<file path="src/rtl/watch_set_ctrl.sv">
// rtl/watch_set_ctrl.sv - time-set controller for the hh:mm watch datapath
//
// Purpose: debounces the mode (bt0) and adjust (bt1) buttons, steps the
//   RUN -> SET_HH -> SET_MM -> RUN set-mode FSM and drives one-cycle
//   increment/clear strobes, run-enable and 2 Hz digit-blink enables.
//   All logic runs on the 32.768 kHz crystal clock.
// Optional feature: define WATCH_SET_AUTO_REPEAT_EN to enable adjust
//   auto-repeat (long press, then periodic inc strobes until release).
// Ports:
//   clk_crystal_i  in   crystal clock, rising edge
//   rst_i          in   asynchronous active-high reset
//   bt0_i / bt1_i  in   raw mode / adjust buttons, active-high, asynchronous
//   mode_o         out  2'b00 RUN, 2'b01 SET_HH, 2'b10 SET_MM
//   run_en_o       out  1 while in RUN
//   inc_hour_o     out  one-cycle hours +1 strobe
//   inc_min_o      out  one-cycle minutes +1 strobe
//   clr_sec_o      out  one-cycle clear-seconds strobe on leaving SET_MM
//   blink_hh_o     out  hour digits visible when 1
//   blink_mm_o     out  minute digits visible when 1
module watch_set_ctrl #(
  parameter int CLK_HZ            = 32768,
  parameter int DEBOUNCE_CYCLES   = 655,
  parameter int TIMEOUT_CYCLES    = 983040,
  parameter int LONG_PRESS_CYCLES = 32768,
  parameter int REPEAT_CYCLES     = 8192
) (
  input  logic       clk_crystal_i,
  input  logic       rst_i,
  input  logic       bt0_i,
  input  logic       bt1_i,
  output logic [1:0] mode_o,
  output logic       run_en_o,
  output logic       inc_hour_o,
  output logic       inc_min_o,
  output logic       clr_sec_o,
  output logic       blink_hh_o,
  output logic       blink_mm_o
);

  localparam int DB_W       = $clog2(DEBOUNCE_CYCLES + 1);
  localparam int TO_W       = $clog2(TIMEOUT_CYCLES + 1);
  localparam int BLINK_HALF = CLK_HZ / 4;
  localparam int BL_W       = $clog2(BLINK_HALF + 1);

  typedef enum logic [1:0] {
    S_RUN    = 2'b00,
    S_SET_HH = 2'b01,
    S_SET_MM = 2'b10
  } state_t;

  // Bit 0 = bt0 (mode), bit 1 = bt1 (adjust)
  logic [1:0]           sync1_q, sync2_q, deb_q, deb_prev_q;
  logic [1:0][DB_W-1:0] db_cnt_q;
  logic [1:0]           press;
  logic                 p0, p1, rpt_fire, adj;

  state_t               state_q, state_d;
  logic [TO_W-1:0]      timer_q, timer_d;
  logic                 inc_hour_q, inc_hour_d;
  logic                 inc_min_q, inc_min_d;
  logic                 clr_sec_q, clr_sec_d;
  logic [BL_W-1:0]      bl_cnt_q, bl_cnt_d;
  logic                 phase_q, phase_d;

  // Synchroniser + debouncer: the counter only runs while the synchronised
  // level disagrees with the accepted level, so any glitch shorter than
  // DEBOUNCE_CYCLES resets it before the accepted level can flip.
  always_ff @(posedge clk_crystal_i or posedge rst_i) begin
    if (rst_i) begin
      sync1_q    <= '0;
      sync2_q    <= '0;
      deb_q      <= '0;
      deb_prev_q <= '0;
      db_cnt_q   <= '0;
    end else begin
      sync1_q    <= {bt1_i, bt0_i};
      sync2_q    <= sync1_q;
      deb_prev_q <= deb_q;
      for (int i = 0; i < 2; i++) begin
        if (sync2_q[i] != deb_q[i]) begin
          if (db_cnt_q[i] == DB_W'(DEBOUNCE_CYCLES - 1)) begin
            deb_q[i]    <= ~deb_q[i];
            db_cnt_q[i] <= '0;
          end else begin
            db_cnt_q[i] <= db_cnt_q[i] + 1'b1;
          end
        end else begin
          db_cnt_q[i] <= '0;
        end
      end
    end
  end

  assign press = deb_q & ~deb_prev_q;
  assign p0    = press[0];
  // A mode press in the same cycle swallows the adjust press
  assign p1    = press[1] & ~press[0];
  assign adj   = p1 | rpt_fire;

`ifdef WATCH_SET_AUTO_REPEAT_EN
  localparam int RP_MAX = (LONG_PRESS_CYCLES > REPEAT_CYCLES) ? LONG_PRESS_CYCLES : REPEAT_CYCLES;
  localparam int RP_W   = $clog2(RP_MAX + 1);

  logic            rpt_armed_q, rpt_armed_d;
  logic            rpt_long_q, rpt_long_d;
  logic [RP_W-1:0] rpt_cnt_q, rpt_cnt_d;

  // Armed on an adjust press; first repeat after the long-press hold, then
  // one per repeat period. Dropped on release, mode press or leaving SET.
  always_comb begin
    rpt_armed_d = rpt_armed_q;
    rpt_long_d  = rpt_long_q;
    rpt_cnt_d   = rpt_cnt_q;
    rpt_fire    = 1'b0;
    if ((state_q == S_RUN) || press[0] || !deb_q[1]) begin
      rpt_armed_d = 1'b0;
      rpt_long_d  = 1'b0;
      rpt_cnt_d   = '0;
    end else if (p1) begin
      rpt_armed_d = 1'b1;
      rpt_long_d  = 1'b0;
      rpt_cnt_d   = '0;
    end else if (rpt_armed_q) begin
      if (rpt_cnt_q == (rpt_long_q ? RP_W'(REPEAT_CYCLES - 1) : RP_W'(LONG_PRESS_CYCLES - 1))) begin
        rpt_fire   = 1'b1;
        rpt_cnt_d  = '0;
        rpt_long_d = 1'b1;
      end else begin
        rpt_cnt_d = rpt_cnt_q + 1'b1;
      end
    end
  end

  always_ff @(posedge clk_crystal_i or posedge rst_i) begin
    if (rst_i) begin
      rpt_armed_q <= 1'b0;
      rpt_long_q  <= 1'b0;
      rpt_cnt_q   <= '0;
    end else begin
      rpt_armed_q <= rpt_armed_d;
      rpt_long_q  <= rpt_long_d;
      rpt_cnt_q   <= rpt_cnt_d;
    end
  end
`else
  assign rpt_fire = 1'b0;
`endif

  // Set-mode FSM, idle timeout and registered strobes
  always_comb begin
    state_d    = state_q;
    timer_d    = '0;
    inc_hour_d = 1'b0;
    inc_min_d  = 1'b0;
    clr_sec_d  = 1'b0;
    case (state_q)
      S_RUN: begin
        if (p0) state_d = S_SET_HH;
      end
      S_SET_HH: begin
        if (p0)       state_d    = S_SET_MM;
        else if (adj) inc_hour_d = 1'b1;
      end
      S_SET_MM: begin
        if (p0) begin
          state_d   = S_RUN;
          clr_sec_d = 1'b1;
        end else if (adj) begin
          inc_min_d = 1'b1;
        end
      end
      default: state_d = S_RUN;
    endcase
    if ((state_q == S_SET_HH || state_q == S_SET_MM) && !(p0 || adj)) begin
      if (timer_q == TO_W'(TIMEOUT_CYCLES - 1)) state_d = S_RUN;
      else                                        timer_d = timer_q + 1'b1;
    end
  end

  // Blink prescaler restarts visible on every state change
  always_comb begin
    bl_cnt_d = bl_cnt_q + 1'b1;
    phase_d  = phase_q;
    if (state_d != state_q) begin
      bl_cnt_d = '0;
      phase_d  = 1'b1;
    end else if (bl_cnt_q == BL_W'(BLINK_HALF - 1)) begin
      bl_cnt_d = '0;
      phase_d  = ~phase_q;
    end
  end

  always_ff @(posedge clk_crystal_i or posedge rst_i) begin
    if (rst_i) begin
      state_q    <= S_RUN;
      timer_q    <= '0;
      inc_hour_q <= 1'b0;
      inc_min_q  <= 1'b0;
      clr_sec_q  <= 1'b0;
      bl_cnt_q   <= '0;
      phase_q    <= 1'b1;
    end else begin
      state_q    <= state_d;
      timer_q    <= timer_d;
      inc_hour_q <= inc_hour_d;
      inc_min_q  <= inc_min_d;
      clr_sec_q  <= clr_sec_d;
      bl_cnt_q   <= bl_cnt_d;
      phase_q    <= phase_d;
    end
  end

  assign mode_o     = state_q;
  assign run_en_o   = (state_q == S_RUN);
  assign inc_hour_o = inc_hour_q;
  assign inc_min_o  = inc_min_q;
  assign clr_sec_o  = clr_sec_q;
  assign blink_hh_o = (state_q != S_SET_HH) | phase_q;
  assign blink_mm_o = (state_q != S_SET_MM) | phase_q;

endmodule

</file>
<file path="config.mk">
export PLATFORM = asap7
export DESIGN_NAME = watch_set_ctrl
export DESIGN_NICKNAME = d
export VERILOG_FILES = /design/src/rtl/watch_set_ctrl.sv
export SDC_FILE = /design/constraint.sdc
export NUM_CORES = 1
export LEC_CHECK = 0
export ABC_AREA = 1
export BUFFER_PORTS_ARGS = -buffer_cell BUFx2_ASAP7_75t_R
export CELL_PAD_IN_SITES_DETAIL_PLACEMENT = 1
export CELL_PAD_IN_SITES_GLOBAL_PLACEMENT = 2
export CORE_UTILIZATION = 39
export CORNER = BC
export DETAILED_ROUTE_END_ITERATION = 6
export PLACE_DENSITY = 0.86
export RECOVER_POWER = 100
export SYNTH_ARGS = -nofsm -noshare
export SYNTH_HDL_FRONTEND = slang
export SYNTH_SLANG_ARGS = --single-unit
export TNS_END_PERCENT = 50
</file>
<file path="constraint.sdc">
# times in ps, capacitances in fF
create_clock -name clk_crystal_i -period 215 [get_ports clk_crystal_i]
set_clock_uncertainty 15 [all_clocks]
set_input_delay 10.75 -clock clk_crystal_i [delete_from_list [all_inputs] [get_ports clk_crystal_i]]
set_output_delay 10.75 -clock clk_crystal_i [all_outputs]
set_load 3 [all_outputs]
</file>
==> impl_metrics.toml, run 1 <==
[min_path]
holdPathEnd = "sync1_q[0]"
min-delay-start = "bt0_i"
hold_class = "in2reg"
min_path_cells = 6

[synthesis]
synth-seq-area-share_pct = 51.3
syn_inst = 339
yosysWarnings = 1
synth-xor-area-share_pct = 3.83
synth_comb_area_leader = "simple AND/OR/NAND/NOR gates"
netlist.top_cell.by_area = "DFFASRHQNx1"
ys_types = 26
synth_fa_ha_area_share_pct = 0
synth_ff_type = "DFFASRHQNx1"
ys_ff_latch = 68
synthArstFlopShare_pct = 100
avgSynthCellArea_um2 = 0.148
synth-simple-area-share_pct = 31.9
syn_area_um2 = 50.3
synth_compound_area_share_pct = 6.82
synth.area.top_cells = "DFFASRHQNx1 51%, NAND2x1 6.3%, AND3x1 5.9%"
synth.top_cell.area_share_pct = 51.3

[floorplan]
coreArea_um2 = 125
die_y_um = 13.4
ios = 12
die_w_um = 13.4
num_rows = 41
die-area_um2 = 178
initial_core_util_pct = 40.2

[pwr]
p_sw_uw = 209
leakage_uw = 0.0305
combPwrFrac_pct = 6.9
powerDensity_nw_per_um2 = 11300
seqPwrFrac_pct = 40.3
p_int_uw = 497
p_sw_share_pct = 29.6
max-vdd-ir-drop_mv = 5.08
power_frac_clock_pct = 52.8

[global_routing]
grt_pass1_wl_um = 1440
gr-usage-all-layers_pct = 6.31
grt_max_degree = 31
first_global_vias = 3325
grt_overflow = 0

[placement]
gp_congestion = 0.511
port_buffers = 11
dp_hpwl_um = 628

[final_layout]
area_growth_pct = 24.1
final_nets = 481
layout_common_cells = "68 x DFFASRHQNx1, 68 x TIEHIx1, 62 x INVx1"
antenna_cells = 0
fin_util_pct = 49.9
fillers = 844
drive_above_1_share_pct = 27.4

[worst_setup_path]
cp-start-kind = "register"
worstPathArrival_ps = 237
r2r_cells = 10
crit_type = "reg2reg"
critPathRequiredTime_ps = 241
worstPathMaxFanout = 3
r2r_end = "db_cnt_q[19]"
rr_startpoint = "db_cnt_q[11]"
critical_path.endpoint_type = "register"
r2r_slack_ps = 4

[route]
ant_nets = 0
drt_wl_total_um = 847
vias_per_cell = 5.58
wl_per_cell_um = 1.50
drt_iter0_markers = 47
drc = 0
vias = 3149
drt_first_pass_iters = 2

[clock_network]
cts_max_path_buffers = 2
cts-buffers-inserted = 9
h-tree-depth = 3
cts_root_buf = "BUFx4"
cts_tree = "done"
clkTransAtPathRegs_ps = 16
clkSinkCount = 68
insertion_delay_ps = 47

[sta]
fin_crit_ps = 211
finalSetupViolCount = 0
max_freq_ghz = 4.73
tightest_slew_ps = 99.3
maxSlewViolCount = 0
finalCritPeriodShare_pct = 98.3
rsz0062_at_grt = "true"
slew_headroom_pct = 69.0
hold_violations = 0
hold_slack_ps = 8.09

[status]
status = "completed"

[run]
drv_cap = 0
-- repair_timing --
action	in CTS	in global routing
setup buffers	0	2
hold buffers	16	0
resized for setup	0	1
setup endpoints to repair	0	3
endpoints found under the hold margin	27	0
-- area by class of cell --
type	count	area (um^2)	area share [%]
Clock buffer	14	1.71	2.73
Clock inverter	2	0.175	0.281
Inverter	63	2.77	4.44
Multi-Input combinational cell	204	21.5	34.5
Sequential cell	68	25.8	41.3
Tap cell	82	2.39	3.83
Tie cell	68	2.97	4.77
Timing Repair Buffer	63	5.09	8.16
-- through the flow --
stage                     setup TNS, ps  instances  power [uW]  worst slack [ps]  area [um^2]
after detailed placement              0        530         336              7.19         59.2
after CTS                             0        562         715              4.46         62.3
after global placement                0        530         336              10.2         59.2
final                                 0        564         706              3.60         62.4
after floorplan                   -7.95        406         326             -4.01         53.2
after global routing              -8.27        564         732             -3.75         62.4
-- per-layer routing --
metal | up-vias | wire length [um] | GRT usage (%)
M7 | - | 0 | 0
M6 | 0 | 0 | 0
M5 | 0 | 22 | 2.25
M4 | 20 | 40 | 2.06
M3 | 82 | 461 | 13.8
M2 | 1781 | 323 | 12.6
M1 | 1266 | - | -
-- worst max path at each step --
stage / from / endpoint / depth (start not counted)
finish: db_cnt_q[11] / db_cnt_q[19] / 10
floorplan: db_cnt_q[10] / db_cnt_q[19] / 9
CTS: timer_q[1] / timer_q[19] / 8
global placement: timer_q[1] / timer_q[19] / 8
global route: db_cnt_q[11] / db_cnt_q[19] / 10
detailed placement: timer_q[1] / timer_q[19] / 8
-- flip-flops by register name (all words and copies together) (netlist names) --
name	count
deb_prev_q	2
inc_min_o	1
mode_o	2
clr_sec_o	1
sync1_q	2
sync2_q	2
inc_hour_o	1
bl_cnt_q	14
deb_q	2
db_cnt_q	20
timer_q	20
phase_q	1
-- power groups by stage --
stage	clock [uW]	combinational, uW	sequential (uW)
after detailed placement	0	43.3	293
after CTS	381	49.7	285
final	373	48.9	285
after global routing	395	52.6	284
after global placement	0	43.1	292
after floorplan	0	32.2	294
-- synth_stat cells, types with 2 or more instances --
cell type and instances:
OA21x2 7, NAND2x2 2, INVx1 61, BUFx2 2
XNOR2x2 4, OAI21x1 4, INVx2 2, AO21x1 15
NOR2x1 32, AND3x1 34, AOI21x1 8, NOR3x1 4
NAND2x1 36, OR4x1 9, AND3x4 3, DFFASRHQNx1 68
NOR2x2 4, XOR2x2 8, AND2x2 21, NAND3x1 9
-- cells by family after synthesis --
group                     Yosys count
AOI/OAI and AO/OA                  34
xor gates and xnor gates           12
buffers and inverters              66
DFF                                68
other                               1
and+or+nand+nor                   158
-- critical path, cell delays in order (launching register included) --
cell	delay, ps
DFFASRHQNx1	46
NOR2x1	12
NAND2x1	14
NOR2x1	16
NAND2x1	20
NOR2x1	14
NAND2x1	19
NOR2x1	12
BUFx3	18
NAND3x1	10
AOI21x1	8
Power figures use the tool's default switching activity.
==> inputs of run 2 (changes only) <==
--- a/config.mk
+++ b/config.mk
@@ -12,7 +12,7 @@
 export CORE_UTILIZATION = 39
 export CORNER = BC
 export DETAILED_ROUTE_END_ITERATION = 6
-export PLACE_DENSITY = 0.86
+export PLACE_DENSITY = 0.83
 export RECOVER_POWER = 100
 export SYNTH_ARGS = -nofsm -noshare
 export SYNTH_HDL_FRONTEND = slang
==> run 2 against run 1 <==
Sequential share of layout area is essentially flat. Sequential power about the same. Global-route usage is essentially flat. Critical path depth unchanged. Final cell count rose by 0.18%. Total power up 1.5%. Via count increased by 3.0%. Routed wire length rose by 1.4%. Clock-buffer cell count up 1. Clock power rose by 3%. Critical path type unchanged.
==> impl_metrics.toml, run 2 (same netlist as run 1, synthesis figures left out) <==
[status]
status = "completed"

[final_layout]
antenna_cells = 0
top_regs = "db_cnt_q x20, timer_q x20, bl_cnt_q x14"
drive_above_1_share_pct = 27.1
register_area_um2 = 25.8
area_growth_pct = 24.2
multi_input_area_um2 = 21.4
layout_common_cells = "68 x DFFASRHQNx1, 68 x TIEHIx1, 63 x INVx1"
final_nets = 483
fillers = 858

[floorplan]
die_y_um = 13.4
ios = 12
die_w_um = 13.4
die-area_um2 = 178
num_rows = 41
initial_core_util_pct = 40.2
coreArea_um2 = 125

[route]
wl_per_cell_um = 1.52
drt_iter0_markers = 56
m2Wirelength_um = 342
vias_per_cell = 5.74
drt_wl_total_um = 859
wl_m3_um = 447
vias = 3244
drt_first_pass_iters = 3
dr_wl_m4_um = 48
drc = 0
ant_nets = 0

[clock_network]
cts_tree = "done"
post_cts_resized = 0
h-tree-depth = 3
cts_root_buf = "BUFx4"
clkSinkCount = 68
insertion_delay_ps = 46
clkTransAtPathRegs_ps = 16
cts-buffers-inserted = 9
cts_max_path_buffers = 2

[placement]
dpl_worst_slack_ps = 3.18
gp_congestion = 0.529
dp_hpwl_um = 629
port_buffers = 11

[worst_setup_path]
r2r_cells = 10
critPathRequiredTime_ps = 240
r2r_slack_ps = 1
slowest_stage = "DFFASRHQNx1"
worstPathMaxFanout = 3
worstPathArrival_ps = 239
crit_type = "reg2reg"
crit_path_frequent_cell = "NOR2x1"
cp-start-kind = "register"
critical_path.endpoint_type = "register"
r2r_end = "db_cnt_q[19]"
critPathMaxStageDelay_ps = 46
rr_startpoint = "db_cnt_q[11]"
crit_chain = "NOR2x1, NAND2x1, NOR2x1, NAND2x1, NOR2x1, NAND2x1, NOR2x1, BUFx3, NAND3x1, AOI21x1"

[sta]
slew_headroom_pct = 70.7
max_freq_ghz = 4.68
maxSlewViolCount = 0
finalSetupViolCount = 0
fin_crit_ps = 214
hold_violations = 0
rsz0062_at_grt = "true"
finalCritPeriodShare_pct = 99.5
tightest_slew_ps = 93.9
fin_ws_ps = 1.13

[global_routing]
first_global_vias = 3213
grt_overflow = 0
gr-usage-all-layers_pct = 6.29
grt_max_degree = 29
grt_pass1_wl_um = 1460

[run]
drv_cap = 0

[min_path]
min_path_cells = 6
min-delay-start = "bt0_i"
hold_class = "in2reg"
holdPathEnd = "sync1_q[0]"

[pwr]
max-vdd-ir-drop_mv = 4.84
p_total_uw = 717
powerDensity_nw_per_um2 = 11500
leakage_uw = 0.0307
==> run 2: changes by cell type in the layout (fill, tap and decap cells not counted), sizes merged <==
cell / delta
BUF: +3
INV: -2
==> run 2: per-layer routing <==
layer / track usage [%] / part of all wire, % / up-vias
M7: 0 / 0 / -
M3: 12.8 / 52 / 110
M4: 1.66 / 5.6 / 19
M1: - / - / 1269
M2: 14.3 / 40 / 1846
M5: 2.18 / 2.3 / 0
M6: 0 / 0 / 0
==> run 2: timing repair <==
| item | CTS | global route |
|---|---|---|
| setup buffers | 1 | 9 |
| pin swaps | 0 | 10 |
| hold buffers | 16 | 0 |
| hold endpoints to repair | 28 | 0 |
| endpoints found under the setup margin | 2 | 12 |
==> run 2: area by class of cell <==
cell class                 instances  area share (%)
sequential                        68            41.3
multi-input combinational        204            34.2
timing repair buffer              65            8.38
tie                               68            4.76
inverter                          63            4.41
tap                               82            3.83
clock buffer                      15            3.08
==> run 2: report_power, final <==
group	leakage (uW)	internal (uW)	total, uW	switching [uW]
logic	0.0221	16.0	48.8	32.8
registers	0.00699	281	285	3.59
clock network	0.00157	220	383	163
==> run 2: stage by stage <==
stage	cell area, um^2	util [%]	instances	hold slack, ps	setup TNS, ps
after floorplan	53.2	-	406	-14.2	-7.95
after global routing	62.4	50.0	565	5.53	-28.9
after global placement	58.7	47.0	524	-3.12	0
final	62.4	50.0	565	7.79	0
after detailed placement	58.7	47.0	524	-3.12	0
after CTS	61.9	49.5	556	4.55	0
==> run 2: critical path, delay by kind of cell (launching register included) <==
family	cells	cell delay, ps
and+or+nand+nor	8	119
buffers and inverters	1	18
DFF	1	46
AOI/OAI and AO/OA	1	8
==> run 2: how the worst max path moves through the flow <==
| stage | start | end | slack [ps] | cells past startpoint |
|---|---|---|---|---|
| floorplan | db_cnt_q[10] | db_cnt_q[19] | -4 | 9 |
| global placement | timer_q[4] | bl_cnt_q[9] | 5 | 8 |
| detailed placement | timer_q[4] | bl_cnt_q[5] | 3 | 8 |
| CTS | db_cnt_q[10] | db_cnt_q[19] | 2 | 10 |
| global route | db_cnt_q[11] | db_cnt_q[18] | -9 | 10 |
| finish | db_cnt_q[11] | db_cnt_q[19] | 1 | 10 |
==> inputs of run 3 (changes only) <==
--- a/config.mk
+++ b/config.mk
@@ -12,6 +12,7 @@
 export CORE_UTILIZATION = 39
 export CORNER = BC
 export DETAILED_ROUTE_END_ITERATION = 6
+export GPL_TIMING_DRIVEN = 0
 export PLACE_DENSITY = 0.83
 export RECOVER_POWER = 100
 export SYNTH_ARGS = -nofsm -noshare
==> run 3 against run 2 <==
The run now ends with setup timing unresolved. Final cell count decreased by 1.1%. Highest routed layer unchanged. Critical endpoint is now bl_cnt_q[5]. Clock power decreased by 1%. Flip-flop and latch count unchanged. Routed wire length decreased by 3.8%. Total power decreased by 0.99%. Largest cell class unchanged.
==> impl_metrics.toml, run 3 (same netlist as run 1, synthesis figures left out) <==
[sta]
tightest_slew_ps = 133
fin_crit_ps = 217
finalSetupViolCount = 8
maxSlewViolCount = 0
fin_ws_ps = -2.32
finalCritPeriodShare_pct = 101
slew_headroom_pct = 58.5
hold_slack_ps = 7.27
hold_violations = 0
finalSetupTns_ps = -6.16
max_freq_ghz = 4.60
rsz0062_at_grt = "true"

[final_layout]
fillers = 861
multi_input_area_um2 = 21.8
antenna_cells = 0
final_nets = 477
layout_common_cells = "68 x DFFASRHQNx1, 68 x TIEHIx1, 61 x INVx1"
drive_above_1_share_pct = 27.3
top_regs = "db_cnt_q x20, timer_q x20, bl_cnt_q x14"
fin_util_pct = 50.0
layoutNonFillerInstCount = 559
register_area_um2 = 25.8
area_growth_pct = 24.3

[route]
wl_per_cell_um = 1.48
drt_iter0_markers = 67
dr_wl_m4_um = 34
wl_m3_um = 437
vias_per_cell = 5.60
vias = 3129
drc = 0
drt_wl_total_um = 826
m2Wirelength_um = 333
ant_nets = 0
drt_first_pass_iters = 3

[clock_network]
cts-buffers-inserted = 9
cts_max_path_buffers = 2
cts_root_buf = "BUFx4"
clkSinkCount = 68
cts_tree = "done"
insertion_delay_ps = 47
clkTransAtPathRegs_ps = 16
h-tree-depth = 3

[worst_setup_path]
critical_path.endpoint_type = "register"
cp-start-kind = "register"
rr_startpoint = "timer_q[2]"
crit_type = "reg2reg"
worstPathArrival_ps = 234
critPathRequiredTime_ps = 232
startpoint = "timer_q[2]"
worstPathMaxFanout = 5

[status]
status = "finished, violations left"
violations = "setup timing"

[placement]
dp_hpwl_um = 562
port_buffers = 11
dp.cells = 500
dpl_worst_slack_ps = -18.4
gp_congestion = 0.489

[floorplan]
initial_core_util_pct = 40.2
num_rows = 41
die_y_um = 13.4
ios = 12
die_w_um = 13.4
coreArea_um2 = 125
die-area_um2 = 178

[min_path]
min-delay-start = "bt1_i"
hold_class = "in2reg"

[pwr]
leakage_uw = 0.0308
max-vdd-ir-drop_mv = 5.20
powerDensity_nw_per_um2 = 11400

[global_routing]
grt_pass1_wl_um = 1410
gr-usage-all-layers_pct = 6.16
grt_overflow = 0
first_global_vias = 3137
grt_max_degree = 38

[run]
drv_cap = 0
-- run 3: changes by cell type in the layout (fill, tap and decap cells not counted), moves of 2 or more --
cell / change
AND2x2: -4
AND2x4: +4
BUFx2: -5
BUFx8: -2
INVx1: -2
INVx2: +2
-- run 3: repair_timing --
action                     4_1_cts  5_1_grt
pin swaps                        4       10
setup buffers                   14       15
resized for setup                1        9
cloned                           1        0
hold buffers                    14        0
hold endpoints to repair        33        0
setup endpoints to repair       19       29
-- run 3: routing by layer --
layer  vias to the layer above  part of all wire, %  GRT usage, %
M7                           -                    0             0
M6                           0                    0             0
M5                           0                  2.4          2.20
M4                          20                  4.1          1.88
M3                          69                   53          12.9
M2                        1784                   40          13.2
M1                        1256                    -             -
-- run 3: layout make-up --
cell class,instances,share of cell area [%]
plain buffers,3,0.490
clock buffers,15,3.01
inverters,63,4.46
multi-input cells,204,34.9
flip-flops and latches,68,41.3
well taps,82,3.83
tie cells,68,4.76
repair buffers,56,7.28
-- run 3: worst max-delay path, stage by stage (launching register included) --
cell and delay, ps:
DFFASRHQNx1 55, NOR2x2 13, NAND2x2 13, NOR2x2 14, NAND3x2 18, NOR3x2 12, AOI21x1 21, BUFx6f 20
AND3x4 19
-- run 3: metrics by stage --
step | power (uW) | instance area (um^2)
final | 710 | 62.5
after floorplan | 326 | 53.2
after global placement | 331 | 56.4
after CTS | 718 | 61.1
after detailed placement | 334 | 56.7
after global routing | 733 | 62.5
-- run 3: path summary, 6_finish.rpt --
kind,endpoint,slack [ps],depth (start not counted)
max in group asynchronous,timer_q[12],65,6
min in group asynchronous,db_cnt_q[11],19,5
worst max-delay path,bl_cnt_q[5],-2,8
worst min-delay path,sync1_q[1],7,6
worst min register to register,sync2_q[1],16,1
worst max register to register,bl_cnt_q[5],-2,8
-- run 3: power by group --
group	internal (uW)	total (uW)	switching (uW)	leakage (uW)
registers	281	285	3.89	0.00699
logic	14.8	46.6	31.8	0.0223
clock network	215	378	163	0.00153
